**config.mk**
```make
export PLATFORM = ihp-sg13g2
export DESIGN_NAME = fetch_stage_flat
export DESIGN_NICKNAME = d
export VERILOG_FILES = /design/src/rtl/fetch_pkg.sv /design/src/rtl/fetch_stage_if.sv /design/src/rtl/if_id_reg.sv /design/src/rtl/fetch_stage.sv /design/src/flat_wrapper.sv
export SDC_FILE = /design/constraint.sdc
export NUM_CORES = 1
export LEC_CHECK = 0
export BUFFER_PORTS_ARGS = -buffer_cell sg13g2_buf_2
export CORE_MARGIN = 20
export CORE_UTILIZATION = 40
export DETAILED_ROUTE_END_ITERATION = 8
export GPL_ROUTABILITY_DRIVEN = 0
export PLACE_DENSITY = 0.75
export SYNTH_ARGS = -nofsm -noshare
export SYNTH_HDL_FRONTEND = slang
export SYNTH_HIERARCHICAL = 1
export SYNTH_SLANG_ARGS = --single-unit
```
**constraint.sdc**
```tcl
create_clock -name clk -period 1.83 [get_ports clk]
set_input_delay 0.2745 -clock clk [delete_from_list [all_inputs] [get_ports clk]]
set_output_delay 0.2745 -clock clk [all_outputs]
set_load 0.005 [all_outputs]
```
**src/rtl/fetch_pkg.sv**
```systemverilog
// Shared types and constants for the instruction-fetch stage and its pipeline registers.
package fetch_pkg;

  typedef enum logic [1:0] {
    ST_IDLE,
    ST_RUN,
    ST_HALT
  } fetch_state_e;

  localparam logic [31:0] DEF_NOP_WORD  = 32'h0000_0013;  // addi x0,x0,0
  localparam logic [31:0] DEF_HALT_WORD = 32'h0000_0000;
  localparam int          PC_INC        = 4;

endpackage

```
**src/rtl/fetch_stage_if.sv**
```systemverilog
// Fetch-stage signal bundle: control from decode, the instruction-memory port and the IF/ID outputs.
interface fetch_stage_if #(
  parameter int ADDR_W = 8
);
  logic              stall;
  logic              redirect;
  logic [ADDR_W-1:0] redirect_pc;
  logic [ADDR_W-1:0] imem_addr;
  logic [31:0]       imem_instr;
  logic [31:0]       if_id_instr;
  logic [ADDR_W-1:0] if_id_pc;
  logic              if_id_valid;
  logic              halted;

  modport master (
    input  stall, redirect, redirect_pc, imem_instr,
    output imem_addr, if_id_instr, if_id_pc, if_id_valid, halted
  );

  modport slave (
    output stall, redirect, redirect_pc, imem_instr,
    input  imem_addr, if_id_instr, if_id_pc, if_id_valid, halted
  );
endinterface

```
**src/rtl/if_id_reg.sv**
```systemverilog
// Pipeline register carrying an instruction word, its PC and a valid bit.
// Flush wins over capture; with neither asserted the contents hold.
module if_id_reg #(
  parameter int          ADDR_W   = 8,
  parameter logic [31:0] NOP_WORD = fetch_pkg::DEF_NOP_WORD
) (
  input  logic              clk,
  input  logic              rst,
  input  logic              i_capture,
  input  logic              i_flush,
  input  logic [31:0]       i_instr,
  input  logic [ADDR_W-1:0] i_pc,
  output logic [31:0]       o_instr,
  output logic [ADDR_W-1:0] o_pc,
  output logic              o_valid
);

  // NOTE: sequential state uses non-blocking assignments so every register samples pre-edge values.
  always_ff @(posedge clk or posedge rst) begin
    if (rst) begin
      o_instr <= NOP_WORD;
      o_pc    <= '0;
      o_valid <= 1'b0;
    end else if (i_flush) begin
      o_instr <= NOP_WORD;
      o_valid <= 1'b0;
    end else if (i_capture) begin
      o_instr <= i_instr;
      o_pc    <= i_pc;
      o_valid <= 1'b1;
    end
  end

endmodule

```
**src/rtl/fetch_stage.sv**
```systemverilog
// Instruction-fetch stage: PC register, next-PC selection, IDLE/RUN/HALT control and IF/ID capture.
import fetch_pkg::*;

module fetch_stage #(
  parameter int                ADDR_W    = 8,
  parameter logic [ADDR_W-1:0] RESET_PC  = '0,
  parameter logic [31:0]       NOP_WORD  = DEF_NOP_WORD,
  parameter logic [31:0]       HALT_WORD = DEF_HALT_WORD
) (
  input  logic             clk,
  input  logic             rst,
  fetch_stage_if.master    bus
);

  localparam logic [ADDR_W-1:0] PC_STEP = ADDR_W'(PC_INC);

  fetch_state_e      r_state;
  logic [ADDR_W-1:0] r_pc;
  logic              r_halted;
  logic [ADDR_W-1:0] w_redirect_pc;
  logic              w_capture;
  logic              w_flush;
  logic              w_halt_hit;
  logic              w_unused_lsbs;

  // Redirect targets are forced word-aligned so the PC never leaves a 4-byte boundary.
  assign w_redirect_pc = {bus.redirect_pc[ADDR_W-1:2], 2'b00};
  assign w_unused_lsbs = ^bus.redirect_pc[1:0];

  assign bus.imem_addr = r_pc;
  assign bus.halted    = r_halted;

  // NOTE: every always_comb output gets a default first so no path can infer a latch.
  always_comb begin
    w_capture  = 1'b0;
    w_flush    = 1'b0;
    w_halt_hit = 1'b0;
    if (r_state == ST_RUN) begin
      if (bus.redirect) begin
        w_flush = 1'b1;
      end else if (!bus.stall) begin
        // An X word fails this test and is therefore fetched as an ordinary instruction.
        if (bus.imem_instr == HALT_WORD) begin
          w_halt_hit = 1'b1;
          w_flush    = 1'b1;
        end else begin
          w_capture = 1'b1;
        end
      end
    end
  end

  always_ff @(posedge clk or posedge rst) begin
    if (rst) begin
      r_state  <= ST_IDLE;
      r_pc     <= RESET_PC;
      r_halted <= 1'b0;
    end else begin
      case (r_state)
        ST_IDLE: begin
          r_state <= ST_RUN;
          if (bus.redirect) r_pc <= w_redirect_pc;
        end
        ST_RUN: begin
          if (bus.redirect) begin
            r_pc <= w_redirect_pc;
          end else if (w_halt_hit) begin
            r_state  <= ST_HALT;
            r_halted <= 1'b1;
          end else if (w_capture) begin
            r_pc <= r_pc + PC_STEP;
          end
        end
        ST_HALT: begin
          if (bus.redirect) begin
            r_pc     <= w_redirect_pc;
            r_state  <= ST_RUN;
            r_halted <= 1'b0;
          end
        end
        default: r_state <= ST_IDLE;
      endcase
    end
  end

  if_id_reg #(
    .ADDR_W   (ADDR_W),
    .NOP_WORD (NOP_WORD)
  ) u_if_id (
    .clk       (clk),
    .rst       (rst),
    .i_capture (w_capture),
    .i_flush   (w_flush),
    .i_instr   (bus.imem_instr),
    .i_pc      (r_pc),
    .o_instr   (bus.if_id_instr),
    .o_pc      (bus.if_id_pc),
    .o_valid   (bus.if_id_valid)
  );

endmodule

```
**src/flat_wrapper.sv**
```systemverilog
// flat-port wrapper written by rule: the top's interface ports become plain ports
module fetch_stage_flat 
#(
  parameter int                ADDR_W    = 8,
  parameter logic [ADDR_W-1:0] RESET_PC  = '0,
  parameter logic [31:0]       NOP_WORD  = DEF_NOP_WORD,
  parameter logic [31:0]       HALT_WORD = DEF_HALT_WORD
)
  (clk, rst, bus_stall, bus_redirect, bus_redirect_pc, bus_imem_instr, bus_imem_addr, bus_if_id_instr, bus_if_id_pc, bus_if_id_valid, bus_halted);
  fetch_stage_if #(.ADDR_W(ADDR_W)) bus_i ();
  input  logic clk;
  input  logic rst;
  input wire logic [$bits(bus_i.stall)-1:0] bus_stall;
  input wire logic [$bits(bus_i.redirect)-1:0] bus_redirect;
  input wire logic [$bits(bus_i.redirect_pc)-1:0] bus_redirect_pc;
  input wire logic [$bits(bus_i.imem_instr)-1:0] bus_imem_instr;
  output wire logic [$bits(bus_i.imem_addr)-1:0] bus_imem_addr;
  output wire logic [$bits(bus_i.if_id_instr)-1:0] bus_if_id_instr;
  output wire logic [$bits(bus_i.if_id_pc)-1:0] bus_if_id_pc;
  output wire logic [$bits(bus_i.if_id_valid)-1:0] bus_if_id_valid;
  output wire logic [$bits(bus_i.halted)-1:0] bus_halted;
  assign bus_i.stall = bus_stall;
  assign bus_i.redirect = bus_redirect;
  assign bus_i.redirect_pc = bus_redirect_pc;
  assign bus_i.imem_instr = bus_imem_instr;
  assign bus_imem_addr = bus_i.imem_addr;
  assign bus_if_id_instr = bus_i.if_id_instr;
  assign bus_if_id_pc = bus_i.if_id_pc;
  assign bus_if_id_valid = bus_i.if_id_valid;
  assign bus_halted = bus_i.halted;
  fetch_stage #(.ADDR_W(ADDR_W), .RESET_PC(RESET_PC), .NOP_WORD(NOP_WORD), .HALT_WORD(HALT_WORD)) u_core (.clk(clk), .rst(rst), .bus(bus_i));
endmodule
```
# Word level (Yosys, flattened, before mapping)
# Index checks and enable logic that the tools add are counted.
[totals]
register_bits = 52
inputBits = 44
output_inout_bits = 50
wordCells = 53
[op_classes]
addsub = 1
eq_ne = 8
muxes = 27
bitwise = 1
reduce_logical = 10
[ops]
columns = ["op", "n"]
rows = [
  ["32-bit 2-to-1 mux", 2],
  ["32-bit zero test", 1],
  ["8-bit 2-to-1 mux", 4],
  ["8-bit case mux with 2 select lines", 1],
  ["1-bit 2-to-1 mux", 15],
  ["8-bit by 3-bit adder with 8-bit output (second input constant)", 1],
  ["4-bit AND reduction", 2],
  ["2-bit 2-to-1 mux", 3],
  ["3-bit != test (second input constant)", 2],
  ["2-bit case mux with 3 select lines", 1],
  ["2-bit nonzero test", 3],
  ["2-bit by 1-bit != test with 1-bit output (second input constant)", 2],
  ["2-bit != test (second input constant)", 2],
  ["3-bit AND reduction", 1],
  ["2-bit by 1-bit == test with 1-bit output (second input constant)", 1],
  ["2-bit == test (second input constant)", 1],
  ["2-bit zero test", 1],
  ["1-bit case mux with 2 select lines", 1],
  ["2-bit AND reduction", 1],
  ["2-bit OR reduction", 1],
  ["1-bit NOT", 1],
]

# Depth between registers and ports, before layout
# Gate-level depths: netlist of the first run.
[depth]
word_depth = 9
depth_mapped = 9
depth_no_buf = 7

# Cells and area by module
# Netlist of the first run, hierarchy kept.
[modules_own_cells]
columns = ["module", "instances", "cells_per_inst", "area_per_inst_um2", "seq_area_each_um2"]
rows = [
  ["if_id_reg", 1, 164, 3207.9, 2008.5],
  ["fetch_stage", 1, 88, 1246.4, 440.9],
]

# Worst setup path before layout of the first run
# OpenSTA, ideal clock, no wires.
[synth_path]
kind = "input port to flip-flop"
from = "input port bus_imem_instr[25]"
to = "register u_core.u_if_id.o_pc[2]"
setup_time_ps = 119
arrival_time_ps = 1263
t_required_ps = 1711
setup_slack_ps = 448
path_stages = 9
n_path_buf = 2
path_cell_list = "nor4_2 nand4_1 nor2_1 a21oi_1 nor2_1 buf_8 nor2b_2 buf_8 mux2_1"
[synth_between]
elab_chain_cells = 7
word_cells_on_any_way = 11
classes_between = "mux (8); bitwise (1); reduce/logical (2)"
[synth_lines]
columns = ["item", "line", "source"]
rows = [
  ["start, declared", "flat_wrapper.sv:16", "input wire logic [$bits(bus_i.imem_instr)-1:0] bus_imem_instr;"],
  ["32-bit zero test", "fetch_stage.sv:43", "if (bus.imem_instr == HALT_WORD) begin"],
  ["1-bit 2-to-1 mux", "fetch_stage.sv:43", ""],
  ["1-bit 2-to-1 mux", "fetch_stage.sv:41", "end else if (!bus.stall) begin"],
  ["1-bit 2-to-1 mux", "fetch_stage.sv:39", "if (bus.redirect) begin"],
  ["1-bit 2-to-1 mux", "fetch_stage.sv:38", "if (r_state == ST_RUN) begin"],
  ["net u_core.w_flush", "fetch_stage.sv:22", "logic w_flush;"],
  ["1-bit NOT (no line)", "-", ""],
  ["2-bit AND reduction (no line)", "-", ""],
  ["end signal, assigned", "if_id_reg.sv:29", "o_pc <= i_pc;"],
  ["end, declared", "if_id_reg.sv:14", "output logic [ADDR_W-1:0] o_pc,"],
]
# The timed path passes the listed nets, and every way through them passes these cells.
# A chain may end at the register's enable or synchronous reset.

# Worst setup path after layout of the first run
[layout_path]
from = "input port bus_imem_instr[5]"
to = "register u_core.u_if_id.o_instr[9]"
[layout_between]
elab_chain_cells = 6
word_cells_on_any_way = 11
classes_between = "mux (9); reduce/logical (2)"
[layout_lines]
columns = ["item", "line", "source"]
rows = [
  ["32-bit zero test", "fetch_stage.sv:43", ""],
  ["1-bit 2-to-1 mux", "fetch_stage.sv:43", ""],
  ["1-bit 2-to-1 mux", "fetch_stage.sv:41", ""],
  ["1-bit 2-to-1 mux", "fetch_stage.sv:39", ""],
  ["1-bit 2-to-1 mux", "fetch_stage.sv:38", ""],
  ["net u_core.w_capture", "fetch_stage.sv:21", "logic w_capture;"],
  ["2-bit nonzero test (no line)", "-", ""],
  ["end signal, assigned", "if_id_reg.sv:28", "o_instr <= i_instr;"],
  ["end, declared", "if_id_reg.sv:13", "output logic [31:0] o_instr,"],
]
# The timed path passes the listed nets, and every way through them passes these cells.

==> results.toml, run 1 <==
[global_routing]
grt_max_degree = 9
grt_pass1_vias = 2225
grt-ovfl-total = 0
antenna_found_initial = 0
track_usage = 0.0626
grt_first_pass_wirelength_um = 14700

[synthesis]
synth_largest_area_cell = "dfrbpq_1"
syn-cell-area_um2 = 4450
ys_types = 30
syn_inst = 252
yosysTopAreaCellShare = 0.550
synth_area_leaders = "dfrbpq_1 55%, nand2b_1 7.5%, a21oi_1 7.1%"
yosys_warnings = 5
yosys_register_bits = 50
syn_area_per_cell_um2 = 17.7
ys_seq_area_frac = 0.550

[sta]
timing.fmax_ghz = 0.703
setup-tns-final_ns = 0
setup_viol = 0
worst_pin_slew_ns = 0.248
rsz0062_at_grt = "no"
fin_skew_ns = 0.00415
drv_fanout = 0
hold_viol = 0
drv_slew = 0
period_needed_ns = 1.42
timing.final.crit_share = 0.777
slew_headroom = 0.901

[clock_network]
root_buffer = "buf_4"
cts_buffers = 9
insertion_delay_ns = 0.23
cts_setup_buffers = 0
cts.repair.resized = 0
clk_pin_slew_worst_paths_ns = 0.05
tritoncts = "built"
cts_buffer_depth = 2
postCtsHoldBufs = 0
clkSinkCount = 50
htreeDepth = 3

[power]
net-switching-power_uw = 394
seqPwrFrac = 0.701
switching_share = 0.172
fin_total_pwr_uw = 2290
intPower_uw = 1890
p_per_area_nw_per_um2 = 420
power.leakage_uw = 0.357
p_comb_frac = 0.111
power.share.clock = 0.188
vdd_drop_max_uv = 4240

[finish]
final_cell_mix = "93 x buf_2, 50 x dfrbpq_1, 37 x nand2b_1, 37 x nand2_1, 35 x a21oi_1"
syn_to_final_growth_pct = 22.4
nets = 412
n_antenna_cell = 0
num-fill-cells = 620
drive_above_1_share = 0.306
final_common_cell = "buf_2"

[floorplanning]
dieArea_um2 = 21200
die_x_um = 146
io_pins = 94
tap_cells = 0
start_util = 0.415
die_h_um = 146
num_rows = 27
coreArea_um2 = 10700

[setup_path]
rr_endpoint = "u_core/u_if_id/o_pc[1]"
path_max_fanout = 7
reg2reg_slack_ns = 0.56
critPathArrivalTime_ns = 1.53
cp-end-kind = "flip-flop"
slowest_stage = "nand4_1"
crit_type = "in2reg"
cp_common_cell = "buf_1"
crit_chain = "buf_2, nor4_2, nand4_1, o21ai_1, inv_2, buf_1, buf_1, nand2b_1, a21oi_1"
slowest_delay_ns = 0.25
crit_required_ns = 1.94
crit_buf_inv = 4
worstRegToRegCells = 6
r2r_start = "u_core/r_state[1]"
cp-start-kind = "primary input"
crit_family = "simple AND/OR/NAND/NOR gates"

[worst_hold_path]
hold_path.startpoint = "bus_imem_instr[23]"
hold_class = "in2reg"
whs_path_depth = 3
min_to = "u_core/u_if_id/o_instr[23]"

[drt]
wl_um = 9790
dr_wl_metal3_um = 4420
wl_per_cell_um = 26.3
drt-metal2-wl_um = 5320
vias = 2069
vias_per_cell = 5.56
dr.first_iter.drc_count = 83
metal4WireLength_um = 58
drtPass1Iterations = 4
drc = 0
ant_nets = 0

[status]
outcome = "finished clean"

[placement]
port_buffers = 89
dp_hpwl_um = 7960

[flow_run]
cap_violations = 0
[synthesized netlist by cell type]
| master | instances |
|---|---|
| and3_1 | 1 |
| a21oi_1 | 35 |
| and2_1 | 4 |
| buf_4 | 4 |
| mux2_1 | 8 |
| nor2b_1 | 1 |
| a21o_1 | 3 |
| or2_2 | 1 |
| nand3_1 | 3 |
| buf_8 | 4 |
| nand3b_1 | 1 |
| nand2_1 | 37 |
| inv_2 | 1 |
| a221oi_1 | 2 |
| o21ai_1 | 5 |
| and4_1 | 1 |
| a22oi_1 | 3 |
| buf_1 | 8 |
| nand4_1 | 3 |
| inv_1 | 10 |
| dfrbpq_1 | 50 |
| nor3_1 | 4 |
| nor4_2 | 8 |
| nor3_2 | 1 |
| nor2_1 | 12 |
| nor4_1 | 2 |
| or2_1 | 1 |
| nor2b_2 | 1 |
| tielo | 1 |
| nand2b_1 | 37 |
[routing by layer]
layer / GRT usage / share of wire / vias up
Metal1: - / - / 1115
Metal2: 0.154 / 0.54 / 937
Metal3: 0.102 / 0.45 / 17
Metal4: 0 / 0.0059 / 0
Metal5: 0 / 0 / -
[registers in the layout, indices dropped and copies added (netlist names)]
register and flops:
u_core/bus.halted 1, u_core/u_if_id/o_pc 8, u_core/r_state 2, u_core/u_if_id/o_valid 1, u_core/bus.imem_addr 6, u_core/u_if_id/o_instr 32
[power by group through the flow]
stage,sequential (µW),clock [µW],combinational (µW)
after floorplan,1620,0,126
after global placement,1620,0,254
after detailed placement,1620,0,259
after CTS,1600,449,258
after global routing,1610,490,281
final,1600,430,255
[stage by stage]
step	util	std cells	worst slack, ns	instance area, µm²	hold WS (ns)
2_1_floorplan	-	255	0.448	4480	0.282
3_3_place_gp	0.493	357	0.164	5290	0.290
3_5_place_dp	0.493	357	0.143	5290	0.294
4_1_cts	0.508	372	0.394	5450	0.207
5_1_grt	0.508	372	0.234	5450	0.195
6_report	0.508	372	0.407	5450	0.223
[logic make-up after synthesis]
kind of cell / after synthesis / share of synthesized area
AND/OR/NAND/NOR: 118 / 0.251
multiplexers: 8 / 0.0326
other: 1 / 0.00163
AO/OA/AOI/OAI: 48 / 0.104
flip-flops: 50 / 0.550
buffers and inverters: 27 / 0.0611
[how the worst max path moves through the flow]
stage	slack (ns)	cells past startpoint	startpoint	endpoint
after detailed placement	0.14	9	bus_imem_instr[10]	u_core/u_if_id/o_instr[9]
after global routing	0.23	9	bus_imem_instr[27]	u_core/u_if_id/o_instr[12]
after global placement	0.16	9	bus_imem_instr[27]	u_core/u_if_id/o_instr[9]
after floorplan	0.45	9	bus_imem_instr[25]	u_core/u_if_id/o_pc[2]
after CTS	0.39	9	bus_imem_instr[10]	u_core/u_if_id/o_instr[9]
final	0.41	9	bus_imem_instr[5]	u_core/u_if_id/o_instr[9]
[area by class of cell]
class	instances	area [µm²]	share of cell area
clock buffers	9	131	0.0240
clock inverters	6	32.7	0.00599
inverters	11	61.7	0.0113
multi-input cells	174	1730	0.316
flip-flops and latches	50	2450	0.449
tie cells	4	29.0	0.00532
repair buffers	118	1030	0.188
[worst register-to-register path, stage by stage, from the launching register on]
cell and delay (ns):
dfrbpq_1 0.20, nand2b_1 0.14, nor3_1 0.14, o21ai_1 0.10, inv_2 0.09, nor2b_2 0.27
mux2_1 0.22
Note: power is estimated with default switching activity, not from simulation.
==> run 2: changes to the inputs <==
Settings changed: ABC_AREA set to 1, PLACE_DENSITY 0.75 to 0.78.
Clock period 1.83 ns to 1.2 ns, I/O delays scaled along.
==> run 2 against run 1 <==
  * Die area is 1.0% higher
  * Sequential power is 54% higher
  * Core utilization is 5.6 points higher
  * Flip-flop and latch count stayed put
  * Synthesized cell count is 23% higher
  * Non-clock buffer count is 47 higher
  * Register-to-register slack worse by 0.50 ns
  * Total power is 55% higher
  * Worst hold slack worse by 0.11 ns
  * Largest cell class unchanged
==> results.toml, run 2 <==
[power]
fin_total_pwr_uw = 3560
switching_share = 0.179
power.leakage_uw = 0.326
vdd_drop_max_uv = 14700
intPower_uw = 2920
p_per_area_nw_per_um2 = 583
seqPwrFrac = 0.691
net-switching-power_uw = 638
p_comb_frac = 0.126
power.share.clock = 0.184

[drt]
vias_per_cell = 5.03
drtPass1Iterations = 4
wl_um = 10200
ant_nets = 0
vias = 2410
drc = 0
dr.first_iter.drc_count = 116
wl_per_cell_um = 21.4

[sta]
drv_slew = 0
timing.fmax_ghz = 0.880
hold_viol = 0
timing.final.crit_share = 0.947
drv_fanout = 0
fin_skew_ns = 0.00583
worst_hold_slack_ns = 0.108
rsz0062_at_grt = "no"
period_needed_ns = 1.14
final.setup.worst_slack_ns = 0.0633
slew_headroom = 0.904
worst_pin_slew_ns = 0.240
setup_viol = 0

[setup_path]
crit_chain = "inv_4, nand2_2, nor2_2, inv_4, nor2_2, nor2b_2, buf_8, buf_8, nand3_1, nand2_1"
crit_family = "simple AND/OR/NAND/NOR gates"
slowest_stage = "dfrbpq_2"
critPathArrivalTime_ns = 1.25
path_max_fanout = 8
cp-end-kind = "flip-flop"
crit_type = "reg2reg"
cp-start-kind = "flip-flop"
slowest_delay_ns = 0.20
crit_buf_inv = 4
crit_required_ns = 1.32

[clock_network]
root_buffer = "buf_4"
clkSinkCount = 50
insertion_delay_ns = 0.23
tritoncts = "built"
htreeDepth = 3
cts_buffer_depth = 2
clk_pin_slew_worst_paths_ns = 0.05
cts_buffers = 9

[synthesis]
synth.most_common_cell = "nand2_1"
syn_area_per_cell_um2 = 14.6
synth-main-ff-cell = "dfrbpq_1"
yosys_warnings = 5
syn_inst = 310
synth_area_leaders = "dfrbpq_1 54%, nand2_1 20%, nand3_1 9.0%"
yosys-top-cells-count = "124 x nand2_1, 50 x dfrbpq_1, 45 x nand3_1"
ys_seq_area_frac = 0.542
yosysTopAreaCellShare = 0.542
synth_largest_area_cell = "dfrbpq_1"
ys_types = 19
syn-cell-area_um2 = 4520
yosys_register_bits = 50

[status]
outcome = "finished clean"

[floorplanning]
start_util = 0.417
dieArea_um2 = 21400
die_h_um = 146
coreArea_um2 = 10800
tap_cells = 0
die_x_um = 146
io_pins = 94
num_rows = 27

[placement]
dp.cells = 459
dp_slack_ns = -0.166
port_buffers = 89
dp_hpwl_um = 8300

[finish]
drive_above_1_share = 0.273
final_cell_mix = "124 x nand2_1, 90 x buf_2, 57 x buf_1, 49 x dfrbpq_1, 45 x nand3_1"
regMostFlops = "u_core/u_if_id/o_instr"
final_common_cell = "nand2_1"
n_antenna_cell = 0
largest_register_ffs = 32
nets = 519
finalNonFillerCells = 479
fin_util = 0.564
syn_to_final_growth_pct = 35.1

[worst_hold_path]
hold_class = "in2reg"

[global_routing]
antenna_found_initial = 0
grt_pass1_vias = 2411
grt-ovfl-total = 0
track_usage = 0.0651
grt_first_pass_wirelength_um = 15800
grt_max_degree = 9

[flow_run]
cap_violations = 0
[run 2: cells by family (layout without fill, tap and decap cells)]
logic type	Yosys count	in the layout	share of synthesized area
and+or+nand+nor	206	206	0.358
DFF	50	50	0.542
buffers and inverters	42	208	0.0743
AOI/OAI and AO/OA	10	10	0.0205
other	1	4	0.00161
xor gates and xnor gates	1	1	0.00321
[run 2: layout make-up]
type	instances	area (µm²)
Tie cell	4	29.0
Timing Repair Buffer	165	1560
Clock inverter	6	32.7
Inverter	28	163
Multi-Input combinational cell	217	1730
Fill cell	631	4720
Clock buffer	9	131
Sequential cell	50	2450
[run 2: worst paths after layout]
path,from,end,slack [ns],depth (start not counted)
min,bus_redirect,u_core/bus.halted,0.11,2
max,u_core/r_state[1],u_core/u_if_id/o_instr[22],0.06,10
min in group asynchronous,rst,u_core/bus.halted,0.16,2
min reg2reg,u_core/u_if_id/o_pc[3],u_core/u_if_id/o_pc[3],0.29,2
max reg2reg,u_core/r_state[1],u_core/u_if_id/o_instr[22],0.06,10
max in group asynchronous,rst,u_core/u_if_id/o_instr[28],0.59,3
[run 2: power groups by stage]
stage	Sequential, µW	Combinational [µW]	Clock, µW
global route	2470	500	737
global placement	2490	419	0
CTS	2460	433	671
finish	2460	447	653
detailed placement	2490	429	0
floorplan	2480	184	0
[run 2: timing repair]
item                                    CTS  global route
gates cloned                              0             0
setup buffers                             0             5
endpoints found under the setup margin   29            39
hold buffers                              0             0
pin swaps                                 0            12
gates resized for setup                   2            15
[run 2: layer usage]
| layer | global-route usage | routed length, µm | vias up |
|---|---|---|---|
| Metal5 | 0 | 0 | - |
| Metal4 | 0 | 134 | 0 |
| Metal3 | 0.100 | 4580 | 28 |
| Metal2 | 0.169 | 5520 | 1046 |
| Metal1 | - | - | 1336 |
[run 2: per-stage QoR]
| stage | setup TNS (ns) | instance area, µm² |
|---|---|---|
| final | 0 | 6110 |
| after global routing | 0 | 6110 |
| after CTS | 0 | 5970 |
| after detailed placement | -6.21 | 5800 |
| after global placement | -5.49 | 5800 |
| after floorplan | 0 | 4540 |
==> run 3: changes to the inputs <==
Settings changed: CORE_UTILIZATION 40 to 30, PLACE_DENSITY 0.78 to 0.63.
==> run 3 against run 2 <==
  * Routed wire length increased by 2.6%
  * Cell area is 1.3% lower
  * Via count down 3.7%
  * Clock power increased by 2%
  * Clock skew increased by 0.0018 ns
  * Largest power group unchanged
==> results.toml, run 3 (same netlist as run 2, synthesis figures left out) <==
[setup_path]
crit_type = "reg2reg"
crit_required_ns = 1.32
path_max_fanout = 8
cp-start-kind = "flip-flop"
critPathArrivalTime_ns = 1.21
slowest_stage = "dfrbpq_1"
slowest_delay_ns = 0.20
crit_chain = "inv_4, nand2_2, nor2_2, inv_4, nor2_2, nor2b_2, buf_8, buf_4, nand3_1, nand2_1"
cp-end-kind = "flip-flop"

[sta]
period_needed_ns = 1.09
slew_headroom = 0.902
drv_slew = 0
hold_viol = 0
worst_pin_slew_ns = 0.247
final.setup.worst_slack_ns = 0.108
timing.fmax_ghz = 0.916
rsz0062_at_grt = "no"
drv_fanout = 0
worst_hold_slack_ns = 0.103
setup-tns-final_ns = 0
timing.final.crit_share = 0.910
fin_skew_ns = 0.00762
setup_viol = 0

[clock_network]
clkSinkCount = 50
clk_pin_slew_worst_paths_ns = 0.05
root_buffer = "buf_4"
insertion_delay_ns = 0.24
cts_buffers = 9
tritoncts = "built"
cts_buffer_depth = 2
htreeDepth = 3

[drt]
drtPass1Iterations = 4
vias_per_cell = 4.89
drc = 0
wl_um = 10500
dr.first_iter.drc_count = 55
ant_nets = 0
vias = 2322
wl_per_cell_um = 22.1

[worst_hold_path]
hold_class = "in2reg"

[finish]
largest_register_ffs = 32
nets = 515
n_antenna_cell = 0
final_common_cell = "nand2_1"
regMostFlops = "u_core/u_if_id/o_instr"
fin_util = 0.420
syn_to_final_growth_pct = 33.4
drive_above_1_share = 0.282
final_cell_mix = "124 x nand2_1, 99 x buf_2, 50 x dfrbpq_1, 49 x buf_1, 45 x nand3_1"

[global_routing]
grt_max_degree = 9
grt_first_pass_wirelength_um = 16300
grt_pass1_vias = 2517
track_usage = 0.0552
grt-ovfl-total = 0
antenna_found_initial = 0

[floorplanning]
die_x_um = 163
start_util = 0.315
io_pins = 94
num_rows = 31
coreArea_um2 = 14300
die_h_um = 163
tap_cells = 0
dieArea_um2 = 26500

[power]
power.leakage_uw = 0.540
vdd_drop_max_uv = 17400
p_per_area_nw_per_um2 = 591

[flow_run]
cap_violations = 0

[placement]
dp_hpwl_um = 8690
dp_slack_ns = -0.197
port_buffers = 89

[status]
outcome = "finished clean"
## run 3: cell count changes in the layout (fill, tap and decap cells not counted), sizes merged
cell / delta
buf: -4
## run 3: what timing repair did
item                       4_1_cts  5_1_grt
setup endpoints to repair        0       46
resized for setup                0        9
hold buffers                     0        0
setup buffers                    0        1
## run 3: layer usage
layer / GRT usage / part of all wire / wire, µm
Metal2: 0.139 / 0.55 / 5810
Metal3: 0.0880 / 0.44 / 4670
Metal4: 0 / 0.0025 / 26
Metal5: 0 / 0 / 0
## run 3: cell type report
type	instances	area [µm²]
tie	4	29.0
timing repair buffer	161	1490
fill	947	8320
multi-input combinational	217	1730
inverter	28	163
sequential	50	2450
clock inverter	6	32.7
clock buffer	9	131
## run 3: path summary, 6_finish.rpt
kind | start | cells after the start | slack, ns | to
min | bus_redirect | 2 | 0.10 | u_core/bus.halted
min reg2reg | u_core/u_if_id/o_instr[18] | 2 | 0.29 | u_core/u_if_id/o_instr[18]
max | u_core/r_state[1] | 10 | 0.11 | u_core/u_if_id/o_instr[20]
max reg2reg | u_core/r_state[1] | 10 | 0.11 | u_core/u_if_id/o_instr[20]
max in group asynchronous | rst | 3 | 0.59 | u_core/u_if_id/o_instr[13]
min in group asynchronous | rst | 2 | 0.16 | u_core/bus.halted
## run 3: where the power goes
| group | internal (µW) | switching, µW |
|---|---|---|
| Combinational | 222 | 213 |
| Sequential | 2400 | 56.5 |
| Clock | 292 | 376 |
## run 3: worst max-delay path, delay by kind of cell, from the launching register on
| kind | cells | cell delay (ns) |
|---|---|---|
| DFF | 1 | 0.20 |
| buffers and inverters | 4 | 0.30 |
| and+or+nand+nor | 6 | 0.49 |
## run 3: per-stage QoR
step                      cells  power [µW]  area, µm²
after floorplan             313        2660       4540
after global placement      459        2910       5800
after detailed placement    459        2920       5800
after CTS                   474        3590       5960
after global routing        475        3720       6030
final                       475        3560       6030
